This design was run with modified .lib files in place of the original ASAP7 PDK's. Gate delays, capacitances and power were changed (see the excerpt below), so these are not the results of the original ASAP7. The PDK's .lef, .gds and wire RC files are unchanged.

File: config.mk
export PLATFORM = asap7
export DESIGN_NAME = polar_arbiter
export DESIGN_NICKNAME = d
export VERILOG_FILES = /design/src/rtl/polar_arbiter.sv
export SDC_FILE = /design/constraint.sdc
export NUM_CORES = 2
export LEC_CHECK = 0
export BC_NLDM_LIB_FILES = /design/modified/asap7sc7p5t_AO_RVT_FF_nldm_211120.lib /design/modified/asap7sc7p5t_INVBUF_RVT_FF_nldm_220122.lib /design/modified/asap7sc7p5t_OA_RVT_FF_nldm_211120.lib /design/modified/asap7sc7p5t_SIMPLE_RVT_FF_nldm_211120.lib /design/modified/asap7sc7p5t_SEQ_RVT_FF_nldm_220123.lib
export BUFFER_PORTS_ARGS = -buffer_cell BUFx2_ASAP7_75t_R
export CORE_UTILIZATION = 45
export CORNER = BC
export DETAILED_ROUTE_END_ITERATION = 12
export GPL_ROUTABILITY_DRIVEN = 0
export GPL_TIMING_DRIVEN = 0
export PLACE_DENSITY = 0.68
export SYNTH_ARGS = -nofsm -noshare
export SYNTH_HDL_FRONTEND = slang
export SYNTH_SLANG_ARGS = --single-unit
File: constraint.sdc
# times in ps, capacitances in fF
create_clock -name clk -period 446 [get_ports clk]
set_input_delay 66.9 -clock clk [delete_from_list [all_inputs] [get_ports clk]]
set_output_delay 66.9 -clock clk [all_outputs]
set_load 1 [all_outputs]
File: src/rtl/polar_arbiter.sv
// ---------------------------------------------------------------------------
// polar_arbiter
//
// Shares one fixed-latency rectangular-to-polar CORDIC among NREQ sample
// sources. A round-robin arbiter issues at most one (x,y) per cycle, a tag
// pipe carries the requester id alongside the CORDIC, and returning
// (mag, phase) results are buffered in an output FIFO. Issue is limited by
// credits (in-flight + buffered <= DEPTH), so no result is ever dropped under
// downstream backpressure.
//
// Ports
//   clk          clock
//   rst          asynchronous reset, active-low
//   en           issue enable (in-flight results still drain when low)
//   req_vld      per-requester sample valid             [NREQ]
//   req_rdy      per-requester accept, one-hot or zero  [NREQ]
//   req_x/req_y  packed signed samples, requester i at [i*WIDTH +: WIDTH]
//   cor_vld      sample valid to CORDIC
//   cor_x/cor_y  sample to CORDIC
//   cor_res_vld  result valid from CORDIC (LAT cycles after cor_vld)
//   cor_mag      magnitude from CORDIC
//   cor_phase    phase from CORDIC (s3.28 radians)
//   res_vld/rdy  output handshake
//   res_mag      buffered magnitude
//   res_phase    buffered phase
//   res_id       originating requester
//   err          sticky: unexpected, overflowing or missing CORDIC result
// ---------------------------------------------------------------------------
module polar_arbiter #(
   parameter int WIDTH = 32,
   parameter int NREQ  = 4,
   parameter int LAT   = 17,
   parameter int DEPTH = 32
) (
   input  logic                           clk,
   input  logic                           rst,
   input  logic                           en,
   input  logic [NREQ-1:0]                req_vld,
   output logic [NREQ-1:0]                req_rdy,
   input  logic [NREQ*WIDTH-1:0]          req_x,
   input  logic [NREQ*WIDTH-1:0]          req_y,
   output logic                           cor_vld,
   output logic signed [WIDTH-1:0]        cor_x,
   output logic signed [WIDTH-1:0]        cor_y,
   input  logic                           cor_res_vld,
   input  logic [WIDTH-1:0]               cor_mag,
   input  logic signed [31:0]             cor_phase,
   output logic                           res_vld,
   input  logic                           res_rdy,
   output logic [WIDTH-1:0]               res_mag,
   output logic signed [31:0]             res_phase,
   output logic [$clog2(NREQ)-1:0]        res_id,
   output logic                           err
);

   localparam int IDW = $clog2(NREQ);
   localparam int AW  = $clog2(DEPTH);
   localparam int CW  = $clog2(DEPTH + 1);

   localparam logic [CW-1:0] CNT_MAX  = CW'(DEPTH);
   localparam logic [AW:0]   MEM_FULL = {1'b1, {AW{1'b0}}};
   localparam logic [AW:0]   PTR_ONE  = {{AW{1'b0}}, 1'b1};

   // ------------------------------------------------------------------------
   // State
   // ------------------------------------------------------------------------
   logic [IDW-1:0]            ptr_q, ptr_d;
   logic [CW-1:0]             cnt_q, cnt_d;

   logic                      cor_vld_q, cor_vld_d;
   logic signed [WIDTH-1:0]   cor_x_q, cor_x_d;
   logic signed [WIDTH-1:0]   cor_y_q, cor_y_d;
   logic [IDW-1:0]            cor_id_q, cor_id_d;

   logic [LAT-1:0]            tag_vld_q, tag_vld_d;
   logic [LAT-1:0][IDW-1:0]   tag_id_q, tag_id_d;

   logic [AW:0]               wr_ptr_q, wr_ptr_d;
   logic [AW:0]               rd_ptr_q, rd_ptr_d;
   logic [WIDTH-1:0]          mem_mag   [DEPTH];
   logic signed [31:0]        mem_phase [DEPTH];
   logic [IDW-1:0]            mem_id    [DEPTH];

   logic                      res_vld_q, res_vld_d;
   logic [WIDTH-1:0]          res_mag_q, res_mag_d;
   logic signed [31:0]        res_phase_q, res_phase_d;
   logic [IDW-1:0]            res_id_q, res_id_d;
   logic                      err_q, err_d;

   // ------------------------------------------------------------------------
   // Round-robin arbitration and credit check
   // ------------------------------------------------------------------------
   logic                      found;
   logic [IDW-1:0]            win;
   logic                      credit_ok;
   logic                      issue;
   logic signed [WIDTH-1:0]   sel_x, sel_y;

   always_comb begin
      found = 1'b0;
      win   = '0;
      // Search starts one past the last winner so every requester gets a turn.
      for (int k = 1; k <= NREQ; k++) begin
         if (!found && req_vld[(int'(ptr_q) + k) % NREQ]) begin
            found = 1'b1;
            win   = IDW'((int'(ptr_q) + k) % NREQ);
         end
      end
   end

   // Gating with rst keeps req_rdy low while the block is held in reset.
   assign credit_ok = rst & en & (cnt_q < CNT_MAX);
   assign issue     = found & credit_ok;
   assign sel_x     = req_x[win*WIDTH +: WIDTH];
   assign sel_y     = req_y[win*WIDTH +: WIDTH];

   always_comb begin
      req_rdy = '0;
      if (issue) req_rdy[win] = 1'b1;
   end

   always_comb begin
      ptr_d     = issue ? win : ptr_q;
      cor_vld_d = issue;
      cor_x_d   = issue ? sel_x : cor_x_q;
      cor_y_d   = issue ? sel_y : cor_y_q;
      cor_id_d  = issue ? win : cor_id_q;
   end

   // ------------------------------------------------------------------------
   // Tag pipe: fed from the issue register so the last stage lines up with
   // cor_res_vld exactly LAT cycles after cor_vld.
   // ------------------------------------------------------------------------
   logic                      tag_out_vld;
   logic [IDW-1:0]            tag_out_id;

   always_comb begin
      tag_vld_d[0] = cor_vld_q;
      tag_id_d[0]  = cor_id_q;
      for (int i = 1; i < LAT; i++) begin
         tag_vld_d[i] = tag_vld_q[i-1];
         tag_id_d[i]  = tag_id_q[i-1];
      end
   end

   assign tag_out_vld = tag_vld_q[LAT-1];
   assign tag_out_id  = tag_id_q[LAT-1];

   // ------------------------------------------------------------------------
   // Result capture and output FIFO. The output register is the FIFO head;
   // a write into an empty FIFO bypasses memory straight into it.
   // ------------------------------------------------------------------------
   logic                      mem_empty, mem_full;
   logic                      wr_en, mem_we;
   logic                      pop, out_free, lost;

   assign mem_empty = (wr_ptr_q == rd_ptr_q);
   assign mem_full  = ((wr_ptr_q - rd_ptr_q) == MEM_FULL);
   assign wr_en     = cor_res_vld & tag_out_vld & ~mem_full;
   assign pop       = res_vld_q & res_rdy;
   assign out_free  = ~res_vld_q | res_rdy;
   assign lost      = tag_out_vld & ~cor_res_vld;

   always_comb begin
      res_vld_d   = res_vld_q;
      res_mag_d   = res_mag_q;
      res_phase_d = res_phase_q;
      res_id_d    = res_id_q;
      wr_ptr_d    = wr_ptr_q;
      rd_ptr_d    = rd_ptr_q;
      mem_we      = 1'b0;
      if (out_free) begin
         if (!mem_empty) begin
            res_vld_d   = 1'b1;
            res_mag_d   = mem_mag[rd_ptr_q[AW-1:0]];
            res_phase_d = mem_phase[rd_ptr_q[AW-1:0]];
            res_id_d    = mem_id[rd_ptr_q[AW-1:0]];
            rd_ptr_d    = rd_ptr_q + PTR_ONE;
            if (wr_en) begin
               mem_we   = 1'b1;
               wr_ptr_d = wr_ptr_q + PTR_ONE;
            end
         end else if (wr_en) begin
            res_vld_d   = 1'b1;
            res_mag_d   = cor_mag;
            res_phase_d = cor_phase;
            res_id_d    = tag_out_id;
         end else begin
            res_vld_d   = 1'b0;
         end
      end else if (wr_en) begin
         mem_we   = 1'b1;
         wr_ptr_d = wr_ptr_q + PTR_ONE;
      end
   end

   // Credits: issue takes one, pop returns one, a missing result returns one.
   always_comb begin
      cnt_d = cnt_q + CW'(issue) - CW'(pop) - CW'(lost);
      err_d = err_q
            | (cor_res_vld & (~tag_out_vld | mem_full))
            | lost;
   end

   // ------------------------------------------------------------------------
   // Registers
   // ------------------------------------------------------------------------
   always_ff @(posedge clk or negedge rst) begin
      if (!rst) begin
         ptr_q       <= IDW'(NREQ - 1);
         cnt_q       <= '0;
         cor_vld_q   <= 1'b0;
         cor_x_q     <= '0;
         cor_y_q     <= '0;
         cor_id_q    <= '0;
         tag_vld_q   <= '0;
         tag_id_q    <= '0;
         wr_ptr_q    <= '0;
         rd_ptr_q    <= '0;
         res_vld_q   <= 1'b0;
         res_mag_q   <= '0;
         res_phase_q <= '0;
         res_id_q    <= '0;
         err_q       <= 1'b0;
      end else begin
         ptr_q       <= ptr_d;
         cnt_q       <= cnt_d;
         cor_vld_q   <= cor_vld_d;
         cor_x_q     <= cor_x_d;
         cor_y_q     <= cor_y_d;
         cor_id_q    <= cor_id_d;
         tag_vld_q   <= tag_vld_d;
         tag_id_q    <= tag_id_d;
         wr_ptr_q    <= wr_ptr_d;
         rd_ptr_q    <= rd_ptr_d;
         res_vld_q   <= res_vld_d;
         res_mag_q   <= res_mag_d;
         res_phase_q <= res_phase_d;
         res_id_q    <= res_id_d;
         err_q       <= err_d;
      end
   end

   // FIFO storage carries data only; validity lives in the pointers.
   always_ff @(posedge clk) begin
      if (mem_we) begin
         mem_mag[wr_ptr_q[AW-1:0]]   <= cor_mag;
         mem_phase[wr_ptr_q[AW-1:0]] <= cor_phase;
         mem_id[wr_ptr_q[AW-1:0]]    <= tag_out_id;
      end
   end

   assign cor_vld   = cor_vld_q;
   assign cor_x     = cor_x_q;
   assign cor_y     = cor_y_q;
   assign res_vld   = res_vld_q;
   assign res_mag   = res_mag_q;
   assign res_phase = res_phase_q;
   assign res_id    = res_id_q;
   assign err       = err_q;

endmodule
File: asap7_excerpts/config.mk
# Some lines of asap7/config.mk
# A value set with ?= is a default, which the design's own settings replace.
export DONT_USE_CELLS          = *x1p*_ASAP7* *xp*_ASAP7*
export DONT_USE_CELLS          += SDF* ICG*
export MIN_ROUTING_LAYER       ?= M2
export MIN_CLK_ROUTING_LAYER   ?= M4
export MAX_ROUTING_LAYER       ?= M7
File: asap7_excerpts/tech.lef
# Some lines of asap7/lef/asap7_tech_1x_201209.lef
LAYER M1
  TYPE ROUTING ;
  DIRECTION VERTICAL ;
  PITCH 0.036 ;
  WIDTH 0.018 ;
END M1
LAYER M2
  TYPE ROUTING ;
  DIRECTION HORIZONTAL ;
  WIDTH 0.018 ;
  PITCH 0.045 0.036 ;
END M2
LAYER M3
  TYPE ROUTING ;
  DIRECTION VERTICAL ;
  PITCH 0.036 ;
  WIDTH 0.018 ;
END M3
LAYER M4
  TYPE ROUTING ;
  DIRECTION HORIZONTAL ;
  PITCH 0.048 ;
  WIDTH 0.024 ;
END M4
LAYER M5
  TYPE ROUTING ;
  DIRECTION VERTICAL ;
  PITCH 0.048 ;
  WIDTH 0.024 ;
END M5
LAYER M6
  TYPE ROUTING ;
  DIRECTION HORIZONTAL ;
  PITCH 0.064 ;
  WIDTH 0.032 ;
END M6
LAYER M7
  TYPE ROUTING ;
  DIRECTION VERTICAL ;
  PITCH 0.064 ;
  WIDTH 0.032 ;
  TYPE ROUTING ;
  DIRECTION VERTICAL ;
END M7
# Some lines of asap7/lef/asap7sc7p5t_28_R_1x_220121a.lef
SITE asap7sc7p5t
  CLASS CORE ;
  SIZE 0.054 BY 0.270 ;
END asap7sc7p5t
File: asap7_excerpts/setRC.tcl
# Some lines of asap7/setRC.tcl
# kohm/um and fF/um, for estimates until the routed wires are extracted.
set_layer_rc -layer M2 -resistance 4.62311E-02 -capacitance 1.84542E-01
set_layer_rc -layer M3 -resistance 3.63251E-02 -capacitance 1.53955E-01
set_layer_rc -layer M4 -resistance 2.03083E-02 -capacitance 1.89434E-01
set_layer_rc -layer M5 -resistance 1.93005E-02 -capacitance 1.71593E-01
set_layer_rc -layer M6 -resistance 1.18619E-02 -capacitance 1.76146E-01
set_layer_rc -layer M7 -resistance 1.25311E-02 -capacitance 1.47030E-01
set_wire_rc -signal -resistance 3.23151E-02 -capacitance 1.73323E-01
set_wire_rc -clock -resistance 5.13971E-02 -capacitance 1.44549E-01
File: asap7_excerpts/modified/cells.lib
/* modified .lib: these are not the original PDK's values */
/* Excerpt of the modified library that the flow read. It holds, for a selection of cell families,
   the type with the most instances after synthesis. It also covers part of the worst setup path
   after layout. Delay tables are given for some arcs of that path, cut to the rows and columns near
   its slews and loads. Where several tables fit an arc's edges, the slowest sets its delay; tables
   that set no delay on this path are left out. Further tables are examples, with their first few
   index points only. Units and nominal conditions, the same in each file, are given once.
   Everything else is left out. */
/* /design/modified/asap7sc7p5t_AO_RVT_FF_nldm_211120.lib (modified) */
library (asap7sc7p5t_AO_RVT_FF_nldm_211120) {
  delay_model : table_lookup;
  capacitive_load_unit (1,ff);
  leakage_power_unit : "1pW";
  time_unit : "1ps";
  voltage_unit : "1V";
  nom_voltage : 0.77;
  lu_table_template (delay_template_7x7_x1) {
    variable_1 : input_net_transition;
    variable_2 : total_output_net_capacitance;
  }
  power_lut_template (power_template_7x7_x1) {
    variable_1 : input_transition_time;
    variable_2 : total_output_net_capacitance;
  }
  cell (AO21x1_ASAP7_75t_R) {
    area : 0.08748;
    leakage_power () {
      value : 203.397;
    }
    pin (Y) {
      direction : output;
      function : "(A1 * A2) + (B)";
      timing () {
        related_pin : "A2";
        timing_sense : positive_unate;
        timing_type : combinational;
        cell_rise (delay_template_7x7_x1) {
          index_1 ("20, 40");
          index_2 ("2.88, 5.76");
          values ( \
            "18.1163, 24.3117", \
            "20.3415, 26.6889" \
          );
        }
      }
      internal_power () {
        related_pin : "B";
        when : "(!A1 * !A2)";
        rise_power (power_template_7x7_x1) {
          index_1 ("5, 10, 20");
          index_2 ("0.72, 1.44, 2.88");
          values ( \
            "0.156949, 0.164333, 0.170736", \
            "0.149413, 0.155489, 0.162117", \
            "0.145001, 0.150508, 0.157508" \
          );
        }
      }
    }
    pin (A1) {
      direction : input;
      capacitance : 0.564207;
      rise_capacitance : 0.564207;
      fall_capacitance : 0.556553;
    }
    pin (A2) {
      direction : input;
      capacitance : 0.577097;
      rise_capacitance : 0.577097;
      fall_capacitance : 0.576941;
    }
    pin (B) {
      direction : input;
      capacitance : 0.577361;
      rise_capacitance : 0.570404;
      fall_capacitance : 0.577361;
    }
  }
}
/* /design/modified/asap7sc7p5t_INVBUF_RVT_FF_nldm_220122.lib (modified) */
library (asap7sc7p5t_INVBUF_RVT_FF_nldm_211120) {
  lu_table_template (delay_template_7x7_x1) {
    variable_1 : input_net_transition;
    variable_2 : total_output_net_capacitance;
  }
  cell (BUFx2_ASAP7_75t_R) {
    area : 0.0729;
    leakage_power () {
      value : 144.384;
    }
    pin (Y) {
      direction : output;
      function : "A";
      timing () {
        related_pin : "A";
        timing_sense : positive_unate;
        timing_type : combinational;
        cell_fall (delay_template_7x7_x1) {
          index_1 ("5, 10, 20, 40, 80, 160");
          index_2 ("5.76, 11.52, 23.04, 46.08");
          values ( \
            "20.0036, 27.1539, 41.0164, 68.604", \
            "21.6622, 28.8103, 42.6881, 70.2665", \
            "24.8933, 31.998, 45.8682, 73.4648", \
            "30.0568, 37.2548, 51.1427, 78.7166", \
            "37.1767, 44.574, 58.425, 85.9554", \
            "47.2767, 54.8202, 68.7119, 96.2014" \
          );
        }
      }
    }
    pin (A) {
      direction : input;
      capacitance : 0.450093;
      rise_capacitance : 0.450093;
      fall_capacitance : 0.449831;
    }
  }
  cell (INVx1_ASAP7_75t_R) {
    area : 0.04374;
    leakage_power () {
      value : 48.5981;
    }
    pin (Y) {
      direction : output;
      function : "!A";
      timing () {
        related_pin : "A";
        timing_sense : negative_unate;
        timing_type : combinational;
        cell_fall (delay_template_7x7_x1) {
          index_1 ("10, 20");
          index_2 ("0.72, 1.44");
          values ( \
            "6.56058, 8.80975", \
            "8.25995, 11.2778" \
          );
        }
      }
    }
    pin (A) {
      direction : input;
      capacitance : 0.60167;
      rise_capacitance : 0.601637;
      fall_capacitance : 0.60167;
    }
  }
}
/* /design/modified/asap7sc7p5t_OA_RVT_FF_nldm_211120.lib (modified) */
library (asap7sc7p5t_OA_RVT_FF_nldm_211120) {
  lu_table_template (delay_template_7x7_x1) {
    variable_1 : input_net_transition;
    variable_2 : total_output_net_capacitance;
  }
  cell (OA211x2_ASAP7_75t_R) {
    area : 0.11664;
    leakage_power () {
      value : 146.127;
    }
    pin (Y) {
      direction : output;
      function : "(A1 * B * C) + (A2 * B * C)";
    }
    pin (A1) {
      direction : input;
      capacitance : 0.438344;
      rise_capacitance : 0.434678;
      fall_capacitance : 0.438344;
    }
    pin (A2) {
      direction : input;
      capacitance : 0.462039;
      rise_capacitance : 0.461754;
      fall_capacitance : 0.462039;
    }
    pin (B) {
      direction : input;
      capacitance : 0.353984;
      rise_capacitance : 0.353984;
      fall_capacitance : 0.348536;
    }
    pin (C) {
      direction : input;
      capacitance : 0.362281;
      rise_capacitance : 0.362281;
      fall_capacitance : 0.355705;
    }
  }
  cell (OA21x2_ASAP7_75t_R) {
    area : 0.10206;
    pin (Y) {
      direction : output;
      function : "(A1 * B) + (A2 * B)";
      timing () {
        related_pin : "B";
        timing_sense : positive_unate;
        timing_type : combinational;
        when : "(A1 * !A2)";
        cell_rise (delay_template_7x7_x1) {
          index_1 ("20, 40");
          index_2 ("1.44, 2.88");
          values ( \
            "17.6064, 19.9739", \
            "20.1931, 22.6223" \
          );
        }
      }
    }
    pin (A1) {
      direction : input;
      capacitance : 0.500869;
      rise_capacitance : 0.494197;
      fall_capacitance : 0.500869;
    }
    pin (A2) {
      direction : input;
      capacitance : 0.525277;
      rise_capacitance : 0.525277;
      fall_capacitance : 0.525221;
    }
    pin (B) {
      direction : input;
      capacitance : 0.51542;
      rise_capacitance : 0.51542;
      fall_capacitance : 0.509694;
    }
  }
}
/* /design/modified/asap7sc7p5t_SIMPLE_RVT_FF_nldm_211120.lib (modified) */
library (asap7sc7p5t_SIMPLE_RVT_FF_nldm_250407) {
  lu_table_template (delay_template_7x7) {
    variable_1 : input_net_transition;
    variable_2 : total_output_net_capacitance;
  }
  power_lut_template (power_template_7x7) {
    variable_1 : input_transition_time;
    variable_2 : total_output_net_capacitance;
  }
  cell (AND2x2_ASAP7_75t_R) {
    area : 0.08748;
    cell_leakage_power : 221.163;
    leakage_power () {
      value : 221.163;
    }
    pin (Y) {
      direction : output;
      function : "(A * B)";
    }
    pin (A) {
      direction : input;
      capacitance : 0.531595;
      rise_capacitance : 0.531595;
      fall_capacitance : 0.520982;
    }
    pin (B) {
      direction : input;
      capacitance : 0.54239;
      rise_capacitance : 0.541571;
      fall_capacitance : 0.54239;
    }
  }
  cell (AND5x1_ASAP7_75t_R) {
    area : 0.11664;
    pin (Y) {
      direction : output;
      function : "(A * B * C * D * E)";
      timing () {
        related_pin : "D";
        timing_sense : positive_unate;
        timing_type : combinational;
        cell_rise (delay_template_7x7) {
          index_1 ("5, 10");
          index_2 ("5.76, 11.52");
          values ( \
            "38.1975, 52.364", \
            "38.8776, 53.0581" \
          );
        }
      }
    }
    pin (A) {
      direction : input;
      capacitance : 0.531834;
      rise_capacitance : 0.530079;
      fall_capacitance : 0.531834;
    }
    pin (B) {
      direction : input;
      capacitance : 0.489777;
      rise_capacitance : 0.489777;
      fall_capacitance : 0.480254;
    }
    pin (C) {
      direction : input;
      capacitance : 0.488448;
      rise_capacitance : 0.488448;
      fall_capacitance : 0.478076;
    }
    pin (D) {
      direction : input;
      capacitance : 0.488146;
      rise_capacitance : 0.488146;
      fall_capacitance : 0.477205;
    }
    pin (E) {
      direction : input;
      capacitance : 0.526781;
      rise_capacitance : 0.526781;
      fall_capacitance : 0.515023;
    }
  }
  cell (FAx1_ASAP7_75t_R) {
    area : 0.20412;
    cell_leakage_power : 340.306;
    leakage_power () {
      value : 340.306;
    }
    pin (CON) {
      direction : output;
      function : "(!A * !B) + (!A * !CI) + (!B * !CI)";
      timing () {
        related_pin : "A";
        timing_sense : negative_unate;
        timing_type : combinational;
        cell_rise (delay_template_7x7) {
          index_1 ("5, 10");
          index_2 ("0.72, 1.44");
          values ( \
            "10.675, 13.5478", \
            "11.7043, 14.5867" \
          );
        }
      }
    }
    pin (SN) {
      direction : output;
      function : "(A * B * !CI) + (A * !B * CI) + (!A * B * CI) + (!A * !B * !CI)";
    }
    pin (A) {
      direction : input;
      capacitance : 2.10458;
      rise_capacitance : 2.10458;
      fall_capacitance : 2.10264;
    }
    pin (B) {
      direction : input;
      capacitance : 2.30924;
      rise_capacitance : 2.30587;
      fall_capacitance : 2.30924;
    }
    pin (CI) {
      direction : input;
      capacitance : 1.70083;
      rise_capacitance : 1.69851;
      fall_capacitance : 1.70083;
    }
  }
  cell (NAND2x1_ASAP7_75t_R) {
    area : 0.08748;
    cell_leakage_power : 144.585;
    leakage_power () {
      value : 144.585;
    }
    pin (Y) {
      direction : output;
      function : "(!A) + (!B)";
      timing () {
        related_pin : "A";
        timing_sense : negative_unate;
        timing_type : combinational;
        cell_rise (delay_template_7x7) {
          index_1 ("5, 10, 20");
          index_2 ("0.72, 1.44, 2.88");
          values ( \
            "7.83249, 9.85477, 13.7858", \
            "9.48792, 11.5223, 15.4801", \
            "12.4172, 14.8378, 18.9516" \
          );
        }
      }
    }
    pin (A) {
      direction : input;
      capacitance : 0.917133;
      rise_capacitance : 0.917133;
      fall_capacitance : 0.888513;
    }
    pin (B) {
      direction : input;
      capacitance : 0.918467;
      rise_capacitance : 0.917099;
      fall_capacitance : 0.918467;
    }
  }
  cell (NOR2x1_ASAP7_75t_R) {
    area : 0.08748;
    cell_leakage_power : 64.6808;
    leakage_power () {
      value : 64.6808;
    }
    pin (Y) {
      direction : output;
      function : "(!A * !B)";
      timing () {
        related_pin : "A";
        timing_sense : negative_unate;
        timing_type : combinational;
        cell_rise (delay_template_7x7) {
          index_1 ("5, 10");
          index_2 ("0.72, 1.44, 2.88");
          values ( \
            "8.10003, 10.3552, 14.766", \
            "9.55497, 11.8821, 16.315" \
          );
        }
      }
      internal_power () {
        related_pin : "B";
        rise_power (power_template_7x7) {
          index_1 ("5, 10, 20");
          index_2 ("0.72, 1.44");
          values ( \
            "0.81006, 0.828781", \
            "0.789246, 0.804771", \
            "0.785568, 0.793445" \
          );
        }
      }
    }
    pin (A) {
      direction : input;
      capacitance : 1.01318;
      rise_capacitance : 0.979058;
      fall_capacitance : 1.01318;
    }
    pin (B) {
      direction : input;
      capacitance : 1.0269;
      rise_capacitance : 1.0269;
      fall_capacitance : 1.02507;
    }
  }
  cell (OR3x1_ASAP7_75t_R) {
    area : 0.08748;
    cell_leakage_power : 119.403;
    leakage_power () {
      value : 119.403;
    }
    pin (Y) {
      direction : output;
      function : "(A) + (B) + (C)";
      timing () {
        related_pin : "A";
        timing_sense : positive_unate;
        timing_type : combinational;
        cell_rise (delay_template_7x7) {
          index_1 ("5, 10");
          index_2 ("0.72, 1.44");
          values ( \
            "10.4848, 12.6694", \
            "11.9618, 14.1492" \
          );
        }
      }
    }
    pin (A) {
      direction : input;
      capacitance : 0.477197;
      rise_capacitance : 0.477197;
      fall_capacitance : 0.476301;
    }
    pin (B) {
      direction : input;
      capacitance : 0.447627;
      rise_capacitance : 0.439066;
      fall_capacitance : 0.447627;
    }
    pin (C) {
      direction : input;
      capacitance : 0.471776;
      rise_capacitance : 0.462209;
      fall_capacitance : 0.471776;
    }
  }
  cell (TIEHIx1_ASAP7_75t_R) {
    area : 0.04374;
    cell_leakage_power : 1.61726;
    leakage_power () {
      value : 1.61726;
    }
    pin (H) {
      direction : output;
      function : "1";
    }
  }
  cell (XNOR2x2_ASAP7_75t_R) {
    area : 0.16038;
    cell_leakage_power : 419.873;
    leakage_power () {
      value : 419.873;
    }
    pin (Y) {
      direction : output;
      function : "(A * B) + (!A * !B)";
      timing () {
        related_pin : "A";
        timing_sense : non_unate;
        timing_type : combinational;
        cell_rise (delay_template_7x7) {
          index_1 ("5, 10, 20");
          index_2 ("1.44, 2.88");
          values ( \
            "15.3441, 17.022", \
            "16.1991, 17.881", \
            "17.6955, 19.3753" \
          );
        }
      }
    }
    pin (A) {
      direction : input;
      capacitance : 0.822502;
      rise_capacitance : 0.817631;
      fall_capacitance : 0.822502;
    }
    pin (B) {
      direction : input;
      capacitance : 0.770898;
      rise_capacitance : 0.770898;
      fall_capacitance : 0.697845;
    }
  }
}
/* /design/modified/asap7sc7p5t_SEQ_RVT_FF_nldm_220123.lib (modified) */
library (asap7sc7p5t_SEQ_RVT_FF_nldm_220123) {
  lu_table_template (delay_template_7x7) {
    variable_1 : input_net_transition;
    variable_2 : total_output_net_capacitance;
  }
  power_lut_template (passive_power_template_7x1) {
    variable_1 : input_transition_time;
  }
  cell (DFFASRHQNx1_ASAP7_75t_R) {
    area : 0.37908;
    pin (QN) {
      direction : output;
      function : "IQN";
      timing () {
        related_pin : "CLK";
        timing_sense : non_unate;
        timing_type : rising_edge;
        cell_rise (delay_template_7x7) {
          index_1 ("10, 20");
          index_2 ("1.44, 2.88, 5.76");
          values ( \
            "34.0208, 38.7451, 46.5826", \
            "36.2145, 40.9383, 48.7783" \
          );
        }
      }
    }
    pin (CLK) {
      direction : input;
      capacitance : 0.4629;
      rise_capacitance : 0.4629;
      fall_capacitance : 0.462721;
    }
    pin (D) {
      direction : input;
      capacitance : 0.573555;
      rise_capacitance : 0.573555;
      fall_capacitance : 0.57087;
    }
    pin (RESETN) {
      direction : input;
      capacitance : 0.738676;
      rise_capacitance : 0.738676;
      fall_capacitance : 0.736279;
    }
    pin (SETN) {
      direction : input;
      capacitance : 1.0713;
      rise_capacitance : 1.06914;
      fall_capacitance : 1.0713;
    }
    ff (IQN,IQNN) {
      clear : "!SETN";
      clocked_on : "CLK";
      next_state : "!D";
      preset : "!RESETN";
    }
  }
  cell (DFFHQNx1_ASAP7_75t_R) {
    area : 0.2916;
    leakage_power () {
      value : 220.019;
    }
    pin (QN) {
      direction : output;
      function : "IQN";
    }
    pin (CLK) {
      direction : input;
      capacitance : 0.480249;
      rise_capacitance : 0.476053;
      fall_capacitance : 0.480249;
      internal_power () {
        when : "(!D * !QN)";
        fall_power (passive_power_template_7x1) {
          index_1 ("5, 10");
          values ( \
            "0.817531, 0.810932" \
          );
        }
      }
    }
    pin (D) {
      direction : input;
      capacitance : 0.571642;
      rise_capacitance : 0.571642;
      fall_capacitance : 0.569716;
    }
    ff (IQN,IQNN) {
      clocked_on : "CLK";
      next_state : "!D";
    }
  }
}
The following results are with the modified .lib, not the original.
### Yosys cells after proc, flatten, opt, wreduce, memory -nomap -nowiden

Memory sizes are Yosys's and may differ from the RTL's.
Index checks and enable logic that the tools add are counted.

| storage, ports and cells | value |
|---|---|
| memories kept | 3 |
| memory bits (writable) | 2112 |
| register bits | 206 |

Memories:

| name | depth | bits a word | rd ports | clocked after memory_dff | write ports | RTL line | source |
|---|---|---|---|---|---|---|---|
| mem_mag | 32 | 32 | 1 | 0 | 1 | 80 | `logic [WIDTH-1:0] mem_mag [DEPTH];` |
| mem_phase | 32 | 32 | 1 | 0 | 1 | 81 | `logic signed [31:0] mem_phase [DEPTH];` |
| mem_id | 32 | 2 | 1 | 0 | 1 | 82 | `logic [IDW-1:0] mem_id [DEPTH];` |

| cells by class | value |
|---|---|
| reductions and logical operators | 13 |
| add/subtract/negate cells | 10 |
| muxes and demuxes | 38 |
| equal/unequal tests | 4 |
| shifts and indexed selects | 2 |
| bitwise operators | 21 |
| $lt $le $gt $ge | 7 |

Operators with widths:

| cell | count |
|---|---|
| $shiftx 128x8->32 | 2 |
| $mux 32 | 4 |
| $mux 1 | 19 |
| $mux 6 | 3 |
| $lt 3x4->1 const B | 4 |
| $add 6x1->6 const B | 2 |
| $mux 2 | 6 |
| $sub 6x1->6 | 2 |
| $and 1x1->1 | 8 |
| $bmux 1 s2 | 4 |
| $reduce_or 2->1 | 4 |
| $add 6x1->6 | 1 |
| $eq 6x6->1 | 1 |
| $eq 6x6->1 const B | 1 |
| $lt 6x6->1 const B | 1 |
| $sub 6x6->6 | 1 |
| $not 1->1 | 5 |
| $add 2x1->2 const B | 2 |
| $add 2x2->2 const B | 2 |
| $and 1x1->1 const A | 4 |
| $logic_and 1x1->1 | 4 |
| $mux 4 | 1 |
| $or 1x1->1 | 4 |
| $reduce_and 2->1 | 2 |
| other kinds (6) | 8 |

### Depth between registers and ports, before layout

| depth | value |
|---|---|
| word-level depth | 21 |
| gate-level depth with buffers | 12 |
| gate-level depth less buffers | 10 |

### Least setup slack after synthesis

No wires, ideal clock.

| timing path | value |
|---|---|
| path type | input to output |
| start | input port req_vld[3] |
| end | output port req_rdy[0] |
| required time | 379.1 ps |
| slack | 175.6 ps |
| arrival time | 203.5 ps |
| stages | 8 |
| cell sequence | NAND2x1 > OA211x2 > OR2x2 > BUFx2 > BUFx2 > BUFx2 > AND3x1 > BUFx2 |

| between the ends | value |
|---|---|
| longest elaborated chain between the ends | 18 |
| elaborated cells between the ends (all ways) | 33 |
| classes of those cells | order compare (2); mux (23); bitwise (1); reduce/logical (7) |

RTL lines:

| item | RTL line | source |
|---|---|---|
| from (decl) | 38 | `input logic [NREQ-1:0] req_vld,` |
| $bmux 1 s2 | 104 | `if (!found && req_vld[(int'(ptr_q) + k) % NREQ]) begin` |
| $mux 1 (implied by the code) (2 in series) | 104 |  |
| $mux 1 | 104 |  |
| $logic_not 1->1 | 104 |  |
| $logic_and 1x1->1 | 104 |  |
| $mux 1 | 104 |  |
| $logic_not 1->1 | 104 |  |
| $logic_and 1x1->1 | 104 |  |
| $mux 1 | 104 |  |
| $logic_not 1->1 | 104 |  |
| $logic_and 1x1->1 | 104 |  |
| $mux 2 | 104 |  |
| $lt 2x3->1 (implied by the code) / $ge 2x1->1 (equally long branches) | 119 | `if (issue) req_rdy[win] = 1'b1;` |
| $logic_and 1x1->1 (implied by the code) | 119 |  |
| $mux 1 (implied by the code) | 119 |  |
| $demux 1 s2 | 119 |  |
| $mux 4 (*) | 119 |  |
| to (decl) | 39 | `output logic [NREQ-1:0] req_rdy,` |

Every way passes the cells marked *; elsewhere a longest branch is shown, timed or not. The select of a mux whose other input is x is not followed.

### Worst setup path after layout

| timing path | value |
|---|---|
| start | register rd_ptr_q[2] |
| end | register res_mag_q[13], in the netlist res_mag[13] |

| between the ends | value |
|---|---|
| longest elaborated chain between the ends | 6 |
| elaborated cells between the ends (all ways) | 9 |
| classes of those cells | add/sub (1); eq/ne (3); mux (1); bitwise (2); reduce/logical (1); memory (1) |

RTL lines:

| item | RTL line | source |
|---|---|---|
| from (decl) | 79 | `logic [AW:0] rd_ptr_q, rd_ptr_d;` |
| from (signal assigned) | 235 | `rd_ptr_q <= rd_ptr_d;` |
| $sub 6x6->6 | 158 | `assign mem_full = ((wr_ptr_q - rd_ptr_q) == MEM_FULL);` |
| $eq 6x6->1 | 158 |  |
| $not 1->1 | 159 | `assign wr_en = cor_res_vld & tag_out_vld & ~mem_full;` |
| $and 1x1->1 | 159 |  |
| $ne 2x1->1 (no source line) | -- |  |
| $reduce_and 2->1 (no source line) | -- |  |
| to (signal assigned) | 237 | `res_mag_q <= res_mag_d;` |
| to (decl) | 85 | `logic [WIDTH-1:0] res_mag_q, res_mag_d;` |

Parallel ways exist; a longest one is shown, timed or not.
A chain may end at the register's enable or synchronous reset.

### Cells and area after synthesis, for the excerpt's cell types

Cells by type:

| cell | count | total area (um2) |
|---|---|---|
| DFFHQNx1 | 2112 | 615.859 |
| AO21x1 | 2089 | 182.746 |
| NOR2x1 | 1445 | 126.409 |
| NAND2x1 | 1276 | 111.624 |
| INVx1 | 1078 | 47.152 |
| OA211x2 | 975 | 113.724 |
| BUFx2 | 957 | 69.765 |
| OA21x2 | 628 | 64.094 |
| AND2x2 | 336 | 29.393 |
| OR3x1 | 286 | 25.019 |
| DFFASRHQNx1 | 206 | 78.090 |
| XNOR2x2 | 21 | 3.368 |
| AND5x1 | 4 | 0.467 |
| FAx1 | 2 | 0.408 |
| TIEHIx1 | 1 | 0.044 |
| types not in the excerpt (27) | 1014 | 114.832 |
| all cells | 12430 | 1582.994 |

### Worst setup path after layout, arc by arc

Extracted parasitics: loads include the wires, and delays are computed at the effective capacitance, not at the whole load.

| launch | value |
|---|---|
| path type | register to register |
| launch clock arrival | 100.1 ps |

Arcs:

| cell | timing arc | edges | input wire delay (ps) | input slew (ps) | load capacitance (fF) | cell delay (ps) |
|---|---|---|---|---|---|---|
| DFFASRHQNx1 | CLK to QN | rise to rise | 0.0 | 16.5 | 2.02 | 37.3 |
| INVx1 | A to Y | rise to fall | 0.2 | 18.2 | 1.12 | 9.5 |
| BUFx2 | A to Y | fall to fall | 0.0 | 11.3 | 13.98 | 29.4 |
| BUFx2 | A to Y | fall to fall | 5.2 | 45.3 | 23.36 | 45.4 |
| BUFx2 | A to Y | fall to fall | 14.4 | 82.3 | 18.59 | 46.4 |
| BUFx2 | A to Y | fall to fall | 7.9 | 62.8 | 20.39 | 40.9 |
| BUFx2 | A to Y | fall to fall | 24.9 | 96.5 | 26.00 | 57.3 |
| AOI21x1 | B to Y | fall to rise | 13.9 | 88.6 | 0.60 | 15.3 |
| AO221x1 | B2 to Y | rise to rise | 0.0 | 18.1 | 0.64 | 15.2 |
| AND5x1 | D to Y | rise to rise | 0.1 | 8.8 | 2.78 | 31.1 |
| AO21x1 | A2 to Y | rise to rise | 0.8 | 21.6 | 4.44 | 21.1 |
| OA21x2 | B to Y | rise to rise | 1.4 | 25.9 | 0.78 | 17.3 |

| at the end point | value |
|---|---|
| arrival time | 535.3 ps |
| required time | 532.9 ps |
| slack | -2.3 ps |

The following results are with the modified .lib, not the original.
==> reports/summary.txt <==
Max VDD drop: 12.18 mV
Most used DFF post-synth: DFFHQNx1
Final Util: 50.27%
Unrepaired setup endpoints after global routing: false
Post-synth top area share: 38.90%
Crit path DAT: 535 ps
R2R cell count: 11
Largest net degree at the start of global routing: 92
Routed via count: 146011
Comb power frac: 45.4%
Syn avg cell area: 0.1274 um2
Hold_ws: 13.96 ps
M4 wire len: 21.41 mm
M2 wire length: 20.68 mm
Layout cell share with drive strength beyond 1: 32.85%
CP cell instances: INVx1 -> BUFx2 -> BUFx2 -> BUFx2 -> BUFx2 -> BUFx2 -> AOI21x1 -> AO221x1 -> AND5x1 -> AO21x1 -> OA21x2
Core Region: 3503 um2
Insertion delay to the later sink of the worst-skew pair: 101 ps
Post-synthesis register bit count: 2318
PwrDens: 25400 nW/um2
Clock sinks: 2318
M3 Routed Length: 34.66 mm
Setup CP Type: flop to flop
Crit path launch type: flop
R2r setup slk: -2 ps
Setup WS post-layout: -2.349 ps
Pins Over Slew Limit: 0
Ys Warns: 1
Ranking of synthesized cells by area: DFFHQNx1, AO21x1, NOR2x1
P_sw: 13.80 mW
Ant. Diodes: 0
Period utilisation layout: 100.5%
Setup crit end kind: flop
Synthesized area: 1583 um2
Row count: 219
Clock share of power: 28.4%
Failing checks: setup timing
Worst-Margin Slew: 197.8 ps
Async SR Flop Fraction: 8.887%
HPWL after DPL: 59.63 mm
Hold depth: 5
Number of routed nets with antenna violations: 0
Yosys top cell by area: DFFHQNx1
Setup WS pre-CTS: 1.377 ps
Initial DRC Count: 4667
Final Critical Period: 448.3 ps
Count of cell types in the netlist: 42
Gr usage total: 26.46%
Slowest stage delay, CP: 57 ps
Synthesis-to-finish area growth: 11.23%
Routed vias/inst: 10.08
CTS Buffer Depth: 4
Initial Util: 45.19%
Vias in the first global route: 110025
Power, Total: 44.72 mW
Endpoints failing hold: 0
Max Clock Skew: 11.22 ps
Req. time, crit path: 533 ps
Die footprint: 3759 um2
HP Class: input port to flop
Switching share of total power: 30.85%
Initial DRT Pass Iterations: 6
H-Tree Depth: 4
Final net count: 14042
First-pass GRT wire length: 106.2 mm
Cell Int Power: 30.92 mW
Worst-path maximum fanout: 10
Die Wd: 61.31 um
Status: finished, violations left
Crit path top cell by count: BUFx2
Worst relative slew slack: 38.20%
CTS Buf Count: 146
Die Ht: 61.31 um
Clk root buf: BUFx16f
Cells after Synth: 12430
Max-cap violations: 0
Endpoints failing setup: 1
Top-level I/O count: 466
Routed WL per cell: 6.035 um
Register area share after synthesis: 43.84%
Critical Path Slowest Stage Cell: BUFx2
Reg clk slew, reported paths: 19 ps
TNS Setup: -2.349 ps
Fmax: 2230 MHz
Final wirelength: 87.40 mm
I/O Buffers: 462
Drt drc: 0
CTS tree: built
Overflow after GRT: 0
Seq pwr share: 26.2%
Leak Pwr: 1991 nW
==> logic make-up (layout without fill, tap and decap cells) <==
group / after synthesis / count (layout) / synth area share [%]
flip-flops: 2318 / 2318 / 43.84
adder cells (fa/ha/maj): 2 / 2 / 0.02579
AND/OR/NAND/NOR: 3722 / 3722 / 20.73
XOR/XNOR: 23 / 23 / 0.2330
AO/OA/AOI/OAI: 4048 / 4048 / 25.87
other: 1 / 206 / 0.002763
buffers and inverters: 2316 / 3504 / 9.295
==> worst paths after layout <==
path | to | start
min in group asynchronous | res_phase[23] | rst
max | res_mag[13] | rd_ptr_q[2]
min | cor_y[15] | req_y[47]
min reg2reg | tag_id_d[10] | tag_id_d[8]
max reg2reg | res_mag[13] | rd_ptr_q[2]
max in group asynchronous | res_mag[22] | rst
==> placed cells by master (no fill, tap or decap), types with 12 or more instances in the layout <==
cell	instances
DFFHQNx1	2112
AO21x1	2089
BUFx2	1879
NOR2x1	1444
NAND2x1	1276
INVx1	1079
OA211x2	975
OA21x2	628
AND2x2	336
OR3x1	286
DFFASRHQNx1	206
TIEHIx1	206
BUFx3	199
AND3x1	155
BUFx24	135
OR2x2	99
OR4x1	94
AO221x1	73
OAI21x1	69
BUFx6f	65
AO22x1	45
AOI211x1	45
AOI21x1	41
BUFx16f	36
BUFx4f	29
XNOR2x2	21
OA22x2	21
AO33x2	17
INVx2	15
BUFx12f	14
OA33x2	14
INVx4	13
AO32x1	12
AND4x1	12
BUFx4	12
==> synthesized netlist by cell type (45+ instances only) <==
master and instances:
DFFHQNx1 2112, AO21x1 2089, NOR2x1 1445, NAND2x1 1276
INVx1 1078, OA211x2 975, BUFx2 957, OA21x2 628
AND2x2 336, OR3x1 286, DFFASRHQNx1 206, BUFx3 195
AND3x1 156, OR2x2 99, OR4x1 94, AO221x1 73
OAI21x1 69, AO22x1 45, AOI211x1 45
==> power by group through the flow <==
stage	combinational (mW)	clock [mW]	sequential [mW]
floorplan	12.5	0	11.9
global placement	18.6	0	12.0
detailed placement	18.6	0	12.0
CTS	19.1	12.5	11.7
global route	19.7	12.7	11.8
finish	20.3	12.7	11.7
==> layer usage <==
layer	share of wire (%)	vias up	GRT usage, %
M7	0.068	-	0.1256
M6	0.97	20	0.6606
M5	11	586	17.15
M4	24	4342	23.97
M3	40	20227	45.47
M2	24	77293	46.04
M1	-	43543	-
==> state kept, by name, summed over array words and instances, names as in the netlist, 2 cells and up <==
| signal | cells |
|---|---|
| cnt_q | 6 |
| cor_id_q | 2 |
| cor_x | 32 |
| cor_y | 32 |
| mem_id | 64 |
| mem_mag | 1024 |
| mem_phase | 1024 |
| ptr_q | 2 |
| rd_ptr_q | 6 |
| res_id | 2 |
| res_mag | 32 |
| res_phase | 32 |
| tag_id_d | 32 |
| tag_out_id | 2 |
| tag_vld_q | 17 |
| wr_ptr_q | 6 |
==> critical path, delay by kind of cell (launching register included) <==
| family | cells | cell delay [ps] |
|---|---|---|
| compound gates | 4 | 69 |
| buf+inv | 6 | 229 |
| flops | 1 | 37 |
| simple gates | 1 | 31 |
==> timing repair <==
item | 4_1_cts | 5_1_grt
pin swaps | 0 | 1
gates cloned | 0 | 2
hold buffers | 459 | 0
hold endpoints to repair | 365 | 0
endpoints found under the setup margin | 1 | 2
setup buffers | 0 | 2
resized for setup | 1 | 2
==> through the flow <==
step,std cells,instance area [um2]
6_report,14482,1761
4_1_cts,14478,1760
5_1_grt,14482,1761
2_1_floorplan,12635,1592
3_3_place_gp,13756,1645
3_5_place_dp,13759,1646
==> final cells by class <==
class	instances	area (um2)
repair buffers	928	68.67
tie cells	206	9.010
multi-input cells	7795	742.0
inverters	1080	47.30
well taps	659	19.22
clock buffers	211	75.16
fillers	17937	1742
flip-flops and latches	2318	694.0
plain buffers	1236	99.84
clock inverters	49	5.570
No activity file was read; power rests on OpenSTA's default activity.
